===== src/rtl/mem_stage_ctrl_pkg.sv =====
// Shared definitions for the MEM-stage access controller: FSM state encoding
// and default datapath widths.
package mem_stage_ctrl_pkg;

  localparam int ADDR_W_DEF = 16;
  localparam int DATA_W_DEF = 16;

  typedef enum logic [1:0] {
    IDLE = 2'd0,
    WAIT = 2'd1,
    DONE = 2'd2
  } mem_state_e;

endpackage


===== src/rtl/mem_stage_ctrl.sv =====
// MEM-stage access controller: issues loads/stores over a valid/ready request,
// waits for the response and stalls the pipeline meanwhile.
// Optional feature: define MEMCTL_POSTED_WRITE_EN to post stores (no wait on the ack).
module mem_stage_ctrl
  import mem_stage_ctrl_pkg::*;
#(
  parameter int ADDR_W = ADDR_W_DEF,
  parameter int DATA_W = DATA_W_DEF
) (
  input  logic              clk,
  input  logic              rst_n,
  input  logic              MEM_MemRead,
  input  logic              MEM_MemWrite,
  input  logic              MEM_MemtoReg,
  input  logic              MEM_RegWrite,
  input  logic              MEM_Halt,
  input  logic              MEM_PCSave,
  input  logic [3:0]        MEM_rd,
  input  logic [DATA_W-1:0] MEM_AluResult,
  input  logic [DATA_W-1:0] MEM_ReadData2,
  input  logic [DATA_W-1:0] MEM_pc,
  output logic              dm_req_valid,
  input  logic              dm_req_ready,
  output logic              dm_req_we,
  output logic [ADDR_W-1:0] dm_req_addr,
  output logic [DATA_W-1:0] dm_req_wdata,
  input  logic              dm_rsp_valid,
  input  logic [DATA_W-1:0] dm_rsp_data,
  output logic              mem_stall,
  output logic [DATA_W-1:0] WB_result,
  output logic [3:0]        WB_rd,
  output logic              WB_RegWrite,
  output logic              WB_Halt,
  output logic              dm_err
);

  mem_state_e        state_r;
  mem_state_e        next_state_s;
  logic [DATA_W-1:0] rdata_q;
  logic              dm_err_r;
  logic              mem_op_s;
  logic              pend_s;
  logic              req_valid_s;
  logic              stall_s;
  logic              handshake_s;
  logic              stray_rsp_s;

  assign mem_op_s    = MEM_MemRead | MEM_MemWrite;
  assign handshake_s = req_valid_s & dm_req_ready;
  // A response outside WAIT is only legal as the ack of a posted store.
  assign stray_rsp_s = dm_rsp_valid & (((state_r == IDLE) & ~pend_s) | (state_r == DONE));

`ifdef MEMCTL_POSTED_WRITE_EN
  logic pend_q;
  assign pend_s = pend_q;

  // Posted-store tracker: set on store acceptance, cleared by the write ack.
  always_ff @(posedge clk or negedge rst_n) begin
    if (!rst_n) begin
      pend_q <= 1'b0;
    end else if (handshake_s && MEM_MemWrite) begin
      pend_q <= 1'b1;
    end else if (pend_q && dm_rsp_valid) begin
      pend_q <= 1'b0;
    end else begin
      pend_q <= pend_q;
    end
  end
`else
  assign pend_s = 1'b0;
`endif

  // Next-state and request/stall decode.
  always_comb begin
    next_state_s = state_r;
    req_valid_s  = 1'b0;
    stall_s      = 1'b0;
    case (state_r)
      IDLE: begin
        if (mem_op_s && pend_s) begin
          stall_s = 1'b1;
        end else if (mem_op_s) begin
          req_valid_s = 1'b1;
`ifdef MEMCTL_POSTED_WRITE_EN
          if (MEM_MemWrite) begin
            stall_s = ~dm_req_ready;
          end else begin
            stall_s = 1'b1;
            if (dm_req_ready) begin
              next_state_s = WAIT;
            end else begin
              next_state_s = IDLE;
            end
          end
`else
          stall_s = 1'b1;
          if (dm_req_ready) begin
            next_state_s = WAIT;
          end else begin
            next_state_s = IDLE;
          end
`endif
        end else begin
          stall_s = 1'b0;
        end
      end
      WAIT: begin
        stall_s = 1'b1;
        if (dm_rsp_valid) begin
          next_state_s = DONE;
        end else begin
          next_state_s = WAIT;
        end
      end
      DONE: begin
        next_state_s = IDLE;
      end
      default: begin
        next_state_s = IDLE;
      end
    endcase
  end

  // State, captured load data and sticky protocol error.
  always_ff @(posedge clk or negedge rst_n) begin
    if (!rst_n) begin
      state_r  <= IDLE;
      rdata_q  <= {DATA_W{1'b0}};
      dm_err_r <= 1'b0;
    end else begin
      state_r <= next_state_s;
      if (state_r == WAIT && dm_rsp_valid) begin
        rdata_q <= dm_rsp_data;
      end else begin
        rdata_q <= rdata_q;
      end
      dm_err_r <= dm_err_r | stray_rsp_s;
    end
  end

  // Writeback value select; load data only exists in DONE.
  always_comb begin
    WB_result = MEM_AluResult;
    if (state_r == DONE && MEM_MemtoReg) begin
      WB_result = rdata_q;
    end else if (MEM_PCSave) begin
      WB_result = MEM_pc;
    end else begin
      WB_result = MEM_AluResult;
    end
  end

  assign dm_req_valid = req_valid_s;
  assign dm_req_we    = req_valid_s & MEM_MemWrite;
  assign dm_req_addr  = MEM_AluResult[ADDR_W-1:0];
  assign dm_req_wdata = MEM_ReadData2;
  assign mem_stall    = stall_s;
  assign WB_rd        = MEM_rd;
  assign WB_RegWrite  = MEM_RegWrite & ~stall_s;
  assign WB_Halt      = MEM_Halt & ~stall_s;
  assign dm_err       = dm_err_r;

endmodule


===== config.mk =====
export PLATFORM = ihp-sg13g2
export DESIGN_NAME = mem_stage_ctrl
export DESIGN_NICKNAME = d
export VERILOG_FILES = /design/src/rtl/mem_stage_ctrl_pkg.sv /design/src/rtl/mem_stage_ctrl.sv
export SDC_FILE = /design/constraint.sdc
export NUM_CORES = 1
export LEC_CHECK = 0
export BUFFER_PORTS_ARGS = -buffer_cell sg13g2_buf_2
export CAP_MARGIN = 20
export CORE_ASPECT_RATIO = 0.7
export CORE_UTILIZATION = 35
export DETAILED_ROUTE_END_ITERATION = 10
export PLACE_DENSITY = 0.8
export SLEW_MARGIN = 20
export SYNTH_ARGS = -nofsm -noshare
export SYNTH_HDL_FRONTEND = slang
export SYNTH_SLANG_ARGS = --single-unit

===== constraint.sdc =====
create_clock -name clk -period 2.43 [get_ports clk]
set_clock_uncertainty 0.15 [all_clocks]
set_input_delay 0.486 -clock clk [delete_from_list [all_inputs] [get_ports clk]]
set_output_delay 0.486 -clock clk [all_outputs]
set_load 0.02 [all_outputs]

==> results of run 1 <==
==> Yosys cell counts (all sizes together) <==
cell,instances
buf,46
a21oi,33
dfrbpq,19
nor2,18
nor2b,18
mux2,17
inv,3
nand3b,2
nor3,2
a21o,1
o21ai,1
==> path summary, 6_finish.rpt <==
| path | start | to | slack (ns) | cells after the start |
|---|---|---|---|---|
| setup / recovery | MEM_PCSave | WB_result[5] | 0.59 | 7 |
| max in group asynchronous | rst_n | rdata_q[11] | 1.47 | 2 |
| min in group asynchronous | rst_n | rdata_q[1] | 0.38 | 1 |
| setup reg to reg | state_r[1] | rdata_q[5] | 1.22 | 3 |
| hold / removal | dm_err | dm_err | 0.13 | 1 |
| hold reg to reg | dm_err | dm_err | 0.13 | 1 |
==> where the power goes <==
part / switching [mW] / internal (mW)
clock network: 0.0665 / 0.0767
logic: 0.0968 / 0.121
registers: 0.0358 / 0.544
==> per-layer routing <==
| layer | part of all wire | global-route usage | vias to the layer above | wire (µm) |
|---|---|---|---|---|
| Metal4 | 0.0071 | 0.00176 | 0 | 42 |
| Metal2 | 0.52 | 0.142 | 525 | 3050 |
| Metal3 | 0.48 | 0.0963 | 20 | 2810 |
| Metal1 | - | - | 648 | - |
| Metal5 | 0 | 0 | - | 0 |
==> cell type report <==
| cell class | instances | area, µm² | area share |
|---|---|---|---|
| clock buffers | 5 | 72.6 | 0.0246 |
| clock inverters | 1 | 5.44 | 0.00184 |
| inverters | 3 | 16.3 | 0.00552 |
| multi-input cells | 92 | 967 | 0.327 |
| flip-flops and latches | 19 | 931 | 0.315 |
| repair buffers | 109 | 963 | 0.326 |
==> registers in the layout, indices dropped and copies added (netlist names) <==
| name | cells |
|---|---|
| dm_err | 1 |
| state_r | 2 |
| rdata_q | 16 |
==> logic make-up after synthesis <==
logic type	count (synthesis)	synth area share
buf+inv	49	0.169
simple gates	40	0.148
mux	17	0.135
compound gates	35	0.141
flops	19	0.408
==> per-stage QoR <==
step                setup slack, ns  power (mW)  utilization
floorplan                     0.830       0.729            -
global placement              0.598       0.801        0.466
detailed placement            0.575       0.808        0.466
CTS                           0.571       0.949        0.479
global route                  0.499       0.988        0.479
finish                        0.588       0.941        0.479
==> flow_summary.toml, run 1 <==
[floorplanning]
coreArea_mm2 = 0.00617
die_w_um = 132
start_util = 0.370
die_area_mm2 = 0.0135
rows = 17
die-height_um = 103
io_pins = 136
nWellTaps = 0

[final_layout]
final_cell_mix = "buf_2, a21oi_1, dfrbpq_1, nor2b_1, nor2_1"
diodes = 0
syn_to_final_growth_pct = 29.5
finalNetCount = 308
final_common_cell = "buf_2"
fillers = 382
layout-drive-gt1-share = 0.437
fin_cells = 229
final_area_mm2 = 0.00296

[sta]
min_period_ns = 1.84
rsz0062_at_grt = "no"
tns_ns = 0
slew_headroom = 0.888
fin_crit_sh = 0.758
maxSlewViolCount = 0
whs_ns = 0.135
drv_fanout = 0
hold_viol_final = 0
fmax_ghz = 0.543
worstMarginPinSlew_ns = 0.280
setup_viol = 0

[cts]
cts.hold.buffers_added = 0
postCtsSetupBuffers = 0
clk_latency_ns = 0.18
root_buffer = "buf_4"
htree_num_levels = 2
post_cts_resized = 0
numCtsBuffers = 5
clkTransAtPathRegs_ns = 0.04
cts_max_path_buffers = 2
cts_tree = "done"
cts.sinks = 19

[setup_path]
critPathLaunchType = "primary input"
max_stage_delay_ns = 0.17
cp.arrival_ns = 1.21
cp-end-kind = "output pin"
worstSetupPathType = "in -> out"
cpMaxStageDelayCell = "buf_1"
crit_required_ns = 1.79
worst-path-buf-inv = 4
cp_cell_sequence = "buf_2 > buf_1 > buf_1 > nor2b_1 > a21oi_1 > a21oi_1 > buf_2"
critPathMaxFanout = 8
critPathTopFamily = "buffers and inverters"

[logic_synthesis]
synth-seq-cells = 19
synth_warnings = 1
ys_types = 14
syn_nets = 238
yosysTopAreaCellShare = 0.408
syn_avg_cell_area_um2 = 14.3
synth_top_cell_by_area = "dfrbpq_1"
synthCells = 160
synth_area_leaders = "dfrbpq_1, mux2_1, a21oi_1"
yosysSeqAreaShare = 0.408
synth_area_mm2 = 0.00228

[run_status]
status = "finished, final reports clean"

[grt]
grt_max_degree = 9
overflow = 0
antenna_found_initial = 0
grt_pass1_wl_um = 8620
grt_pass1_vias = 1235
grt_usage = 0.0586

[route]
drc = 0
ant_nets = 0
via_count = 1193
wire_per_inst_um = 25.8
viasPerCell = 5.21
drt_first_pass_iters = 4
drt-total-wl_um = 5910
drt_first_iter_violations = 70

[place]
gp_congestion = 0.563
dpl_cell_area_mm2 = 0.00288
hpwlAfterDp_um = 5210
placed_cells = 223
port_buffers = 95

[pwr]
powerDensity_mw_per_mm2 = 318
power.leakage_nw = 217
ir_worst_vdd_mv = 2.38

[min_path]
holdCritPathClass = "reg -> reg"

[flow_run]
maxCapViolations = 0
Note: power is estimated with default switching activity, not from simulation.
==> run 2, diff against run 1 <==
- ABC_AREA: not set -> 1
- PLACE_DENSITY: 0.8 -> 0.76
- clock period: 2.43 -> 1.89 ns (I/O delays scaled with it)
==> run 2 against run 1 <==
Net effect: sequential cell count unchanged; critical path depth decreased by 2; clock-buffer cell count unchanged; critical endpoint is now WB_result[6]; core utilization decreased by 4.1 points.
==> flow_summary.toml, run 2 <==
[run_status]
status = "finished, final reports clean"

[final_layout]
final_common_cell = "nand2_1"
layout-drive-gt1-share = 0.368
finalNetCount = 386
diodes = 0
final_cell_mix = "nand2_1, buf_2, nand3_1, dfrbpq_1, buf_1"
fillers = 515
fin_cells = 307
syn_to_final_growth_pct = 21.4
largest_reg_flops = 16
top_register = "rdata_q"

[pwr]
p_int_mw = 1.05
powerDensity_mw_per_mm2 = 439
pwr-share-comb = 0.287
seq_power_share = 0.582
switchingPower_mw = 0.402
power.leakage_nw = 276
clock_power_share = 0.130
p_sw_frac = 0.277
ir_worst_vdd_mv = 4.24
finalPower_mw = 1.45

[floorplanning]
die-height_um = 109
rows = 19
coreArea_mm2 = 0.00755
die_w_um = 140
io_pins = 136
nWellTaps = 0
start_util = 0.361
die_area_mm2 = 0.0153

[logic_synthesis]
syn_avg_cell_area_um2 = 11.5
yosysTopAreaCellShare = 0.342
synth_area_mm2 = 0.00273
ys_types = 17
yosysMostFrequentCell = "nand2_1"
synth-seq-cells = 19
synth_area_leaders = "dfrbpq_1, nand2_1, buf_1"
synthFlopType = "dfrbpq_1"
synth_common_cells = "nand2_1, buf_1, dfrbpq_1, nand3_1, nand2_2"
synth_top_cell_by_area = "dfrbpq_1"
synth_warnings = 1
synthCells = 236
syn_nets = 314
yosysSeqAreaShare = 0.342

[route]
ant_nets = 0
drc = 0
via_count = 1500
drt_first_iter_violations = 46
viasPerCell = 4.89
drt-total-wl_um = 6660
wire_per_inst_um = 21.7
drt_first_pass_iters = 4

[sta]
rsz0062_at_grt = "no"
hold_viol_final = 0
fin_crit_sh = 0.870
setup_viol = 0
fmax_ghz = 0.608
tns_ns = 0
drv_fanout = 0
min_period_ns = 1.64
worstMarginPinSlew_ns = 0.262
slew_headroom = 0.895
maxSlewViolCount = 0

[cts]
numCtsBuffers = 5
cts.sinks = 19
htree_num_levels = 2
clk_latency_ns = 0.19
clkTransAtPathRegs_ns = 0.04
post_cts_resized = 0
root_buffer = "buf_4"
cts_max_path_buffers = 2
postCtsSetupBuffers = 0
cts.hold.buffers_added = 0
cts_tree = "done"

[place]
gp_congestion = 0.561
port_buffers = 95
placed_cells = 301
hpwlAfterDp_um = 5840

[grt]
grt_max_degree = 9
grt_usage = 0.0563
antenna_found_initial = 0
overflow = 0
grt_pass1_wl_um = 9800
grt_pass1_vias = 1587

[setup_path]
cp-end-kind = "output pin"
crit_required_ns = 1.36
critPathMaxFanout = 7
cp.arrival_ns = 1.12
critPathLaunchType = "register"
worstSetupPathType = "reg -> out"

[flow_run]
maxCapViolations = 0

[min_path]
holdCritPathClass = "reg -> reg"
[run 2: cell count changes in the layout (fill, tap and decap cells not counted), sizes merged, moves of 11 or more]
cell   change
nand2    +131
a21oi     -31
nand3     +19
mux2      -17
nor2b     -16
nor2      -11
[run 2: cell type report]
class                      count  area [µm²]  area share
multi-input combinational    162        1260       0.382
clock buffer                   5        72.6      0.0219
clock inverter                 1        5.44     0.00165
sequential                    19         931       0.281
inverter                       8        50.8      0.0154
timing repair buffer         112         985       0.298
[run 2: metal layers]
layer / part of all wire / GRT usage / wire length, µm
Metal5: 0 / 0 / 0
Metal2: 0.49 / 0.129 / 3270
Metal4: 0.015 / 0.00210 / 102
Metal3: 0.49 / 0.0976 / 3290
[run 2: logic make-up (layout without fill, tap and decap cells)]
| group | after synthesis | count (layout) | share of synthesized area |
|---|---|---|---|
| buffers and inverters | 55 | 126 | 0.195 |
| AND/OR/NAND/NOR | 159 | 159 | 0.452 |
| flip-flops | 19 | 19 | 0.342 |
| AO/OA/AOI/OAI | 3 | 3 | 0.0113 |
[run 2: worst max-delay path, stage by stage, from the launching register on]
cell      delay, ns
dfrbpq_1       0.25
nand3_1        0.27
buf_1          0.19
nand2_1        0.07
nand2_1        0.05
buf_2          0.10
[run 2: power by group through the flow]
stage / clock network (mW) / logic [mW] / registers [mW]
2_1_floorplan: 0 / 0.331 / 0.831
3_3_place_gp: 0 / 0.410 / 0.852
3_5_place_dp: 0 / 0.420 / 0.854
4_1_cts: 0.193 / 0.422 / 0.848
5_1_grt: 0.213 / 0.465 / 0.860
6_report: 0.189 / 0.417 / 0.846
[run 2: stage by stage]
step            util  cell area [µm²]  worst slack (ns)  hold slack (ns)
3_3_place_gp   0.428             3230             0.300            0.123
2_1_floorplan      -             2730             0.542            0.122
6_report       0.438             3310             0.247            0.140
4_1_cts        0.438             3310             0.193            0.142
3_5_place_dp   0.428             3230             0.251            0.129
5_1_grt        0.438             3310            0.0919            0.157
[run 2: worst paths after layout]
check / start / end / slack, ns / cells after the start
min reg2reg: dm_err / dm_err / 0.14 / 1
min: dm_err / dm_err / 0.14 / 1
max: state_r[1] / WB_result[6] / 0.25 / 5
min in group asynchronous: rst_n / rdata_q[4] / 0.25 / 1
max reg2reg: state_r[0] / rdata_q[8] / 0.76 / 6
max in group asynchronous: rst_n / rdata_q[8] / 1.05 / 2
==> run 3, diff against run 2 <==
- GPL_TIMING_DRIVEN: not set -> 0
==> run 3 against run 2 <==
Net effect: first-iteration DRC count is 11% higher; register-to-register slack got worse by 0.05 ns; cell area is 18% higher; setup slack worse by 0.083 ns; critical path type unchanged.
==> flow_summary.toml, run 3 (same netlist as run 2, synthesis figures left out) <==
[run_status]
status = "finished, final reports clean"

[min_path]
min_delay_worst_endpoint = "dm_err"
hold_depth = 1
worstHoldStart = "dm_err"
holdCritPathClass = "reg -> reg"

[route]
drc = 0
ant_nets = 0
drt_first_iter_violations = 51
drt-total-wl_um = 7750
viasPerCell = 4.62
drt_first_pass_iters = 4
via_count = 1692
wire_per_inst_um = 21.2

[setup_path]
critPathMaxFanout = 8
crit_required_ns = 1.36
critPathLaunchType = "register"
worstSetupPathType = "reg -> out"
critPathTopFamily = "simple AND/OR/NAND/NOR gates"
worst-path-buf-inv = 3
r2r_cells = 7
cp_cell_sequence = "nand2_1 > nor2_2 > buf_8 > buf_1 > nand2_1 > nand2_1 > buf_2"
crit_top_cell = "nand2_1"
reg2reg_to = "rdata_q[10]"
cpMaxStageDelayCell = "dfrbpq_1"
max_stage_delay_ns = 0.25
cp-end-kind = "output pin"
reg2reg_setup_slack_ns = 0.71
r2r_start = "state_r[1]"
cp.arrival_ns = 1.20

[pwr]
p_sw_frac = 0.281
pwr-share-comb = 0.330
p_int_mw = 1.11
power.leakage_nw = 248
ir_worst_vdd_mv = 2.50
clock_power_share = 0.122
powerDensity_mw_per_mm2 = 395
finalPower_mw = 1.55
switchingPower_mw = 0.434
seq_power_share = 0.549

[sta]
drv_fanout = 0
hold_viol_final = 0
fin_crit_sh = 0.913
fin_ws_ns = 0.164
slew_headroom = 0.905
setup_viol = 0
maxSlewViolCount = 0
worstMarginPinSlew_ns = 0.239
min_period_ns = 1.73
rsz0062_at_grt = "no"
fmax_ghz = 0.579
tns_ns = 0

[floorplanning]
io_pins = 136
rows = 19
die_area_mm2 = 0.0153
die-height_um = 109
coreArea_mm2 = 0.00755
die_w_um = 140
nWellTaps = 0
start_util = 0.361

[final_layout]
multi_input_area_mm2 = 0.00126
final_common_cell = "nand2_1"
syn_to_final_growth_pct = 43.4
final_area_mm2 = 0.00391
final_cell_mix = "nand2_1, buf_2, buf_1, nand3_1, dfrbpq_1"
seq_area_um2 = 931
largest_reg_flops = 16
fillers = 483
finalNetCount = 445
diodes = 0
fin_cells = 366
layout-drive-gt1-share = 0.388
top_register = "rdata_q"

[cts]
root_buffer = "buf_4"
clkTransAtPathRegs_ns = 0.04
cts_max_path_buffers = 2
numCtsBuffers = 5
cts.hold.buffers_added = 0
post_cts_resized = 0
cts.sinks = 19
postCtsSetupBuffers = 0
htree_num_levels = 2
clk_latency_ns = 0.18
cts_tree = "done"

[place]
port_buffers = 113
hpwlAfterDp_um = 6870
placed_cells = 360
gp_congestion = 0.559
place_ws_ns = 0.189
dpl_cell_area_mm2 = 0.00383

[grt]
grt_pass1_wl_um = 11600
grt_usage = 0.0665
overflow = 0
antenna_found_initial = 0
grt_pass1_vias = 1767
grt_max_degree = 9

[flow_run]
maxCapViolations = 0
## run 3: worst register-to-register path, stage delays in order (launching register included)
cell and delay, ns:
dfrbpq_1 0.25, inv_1 0.07, nand3_1 0.05, buf_4 0.13
buf_16 0.08, buf_1 0.21, nand2_2 0.08, nand2_1 0.05
## run 3: power groups by stage
stage | clock network [mW] | registers, mW | logic (mW)
2_1_floorplan | 0 | 0.831 | 0.331
3_3_place_gp | 0 | 0.855 | 0.489
3_5_place_dp | 0 | 0.855 | 0.511
4_1_cts | 0.193 | 0.850 | 0.514
5_1_grt | 0.209 | 0.863 | 0.561
6_report | 0.188 | 0.848 | 0.509
## run 3: layout make-up
cell class / instances / area share
Clock buffer: 5 / 0.0186
Multi-Input combinational cell: 162 / 0.323
Buffer: 47 / 0.123
Clock inverter: 1 / 0.00139
Timing Repair Buffer: 124 / 0.283
Inverter: 8 / 0.0130
Sequential cell: 19 / 0.238
## run 3: per-stage QoR
step / utilization / hold slack [ns]
detailed placement: 0.507 / 0.127
global route: 0.518 / 0.153
finish: 0.518 / 0.140
global placement: 0.497 / 0.124
floorplan: - / 0.122
CTS: 0.518 / 0.141
## run 3: how the worst max path moves through the flow
stage | slack, ns | end | cells past startpoint | startpoint
floorplan | 0.54 | WB_Halt | 3 | MEM_MemWrite
global placement | 0.38 | WB_result[12] | 7 | MEM_MemtoReg
detailed placement | 0.19 | WB_result[14] | 8 | MEM_MemtoReg
CTS | 0.14 | WB_result[14] | 7 | state_r[1]
global route | 0.03 | WB_result[14] | 7 | state_r[1]
finish | 0.16 | WB_result[14] | 7 | state_r[1]
## run 3: routing by layer
metal | global-route usage | routed length [µm]
Metal2 | 0.154 | 3830
Metal3 | 0.116 | 3900
Metal4 | 0 | 12
Metal5 | 0 | 0
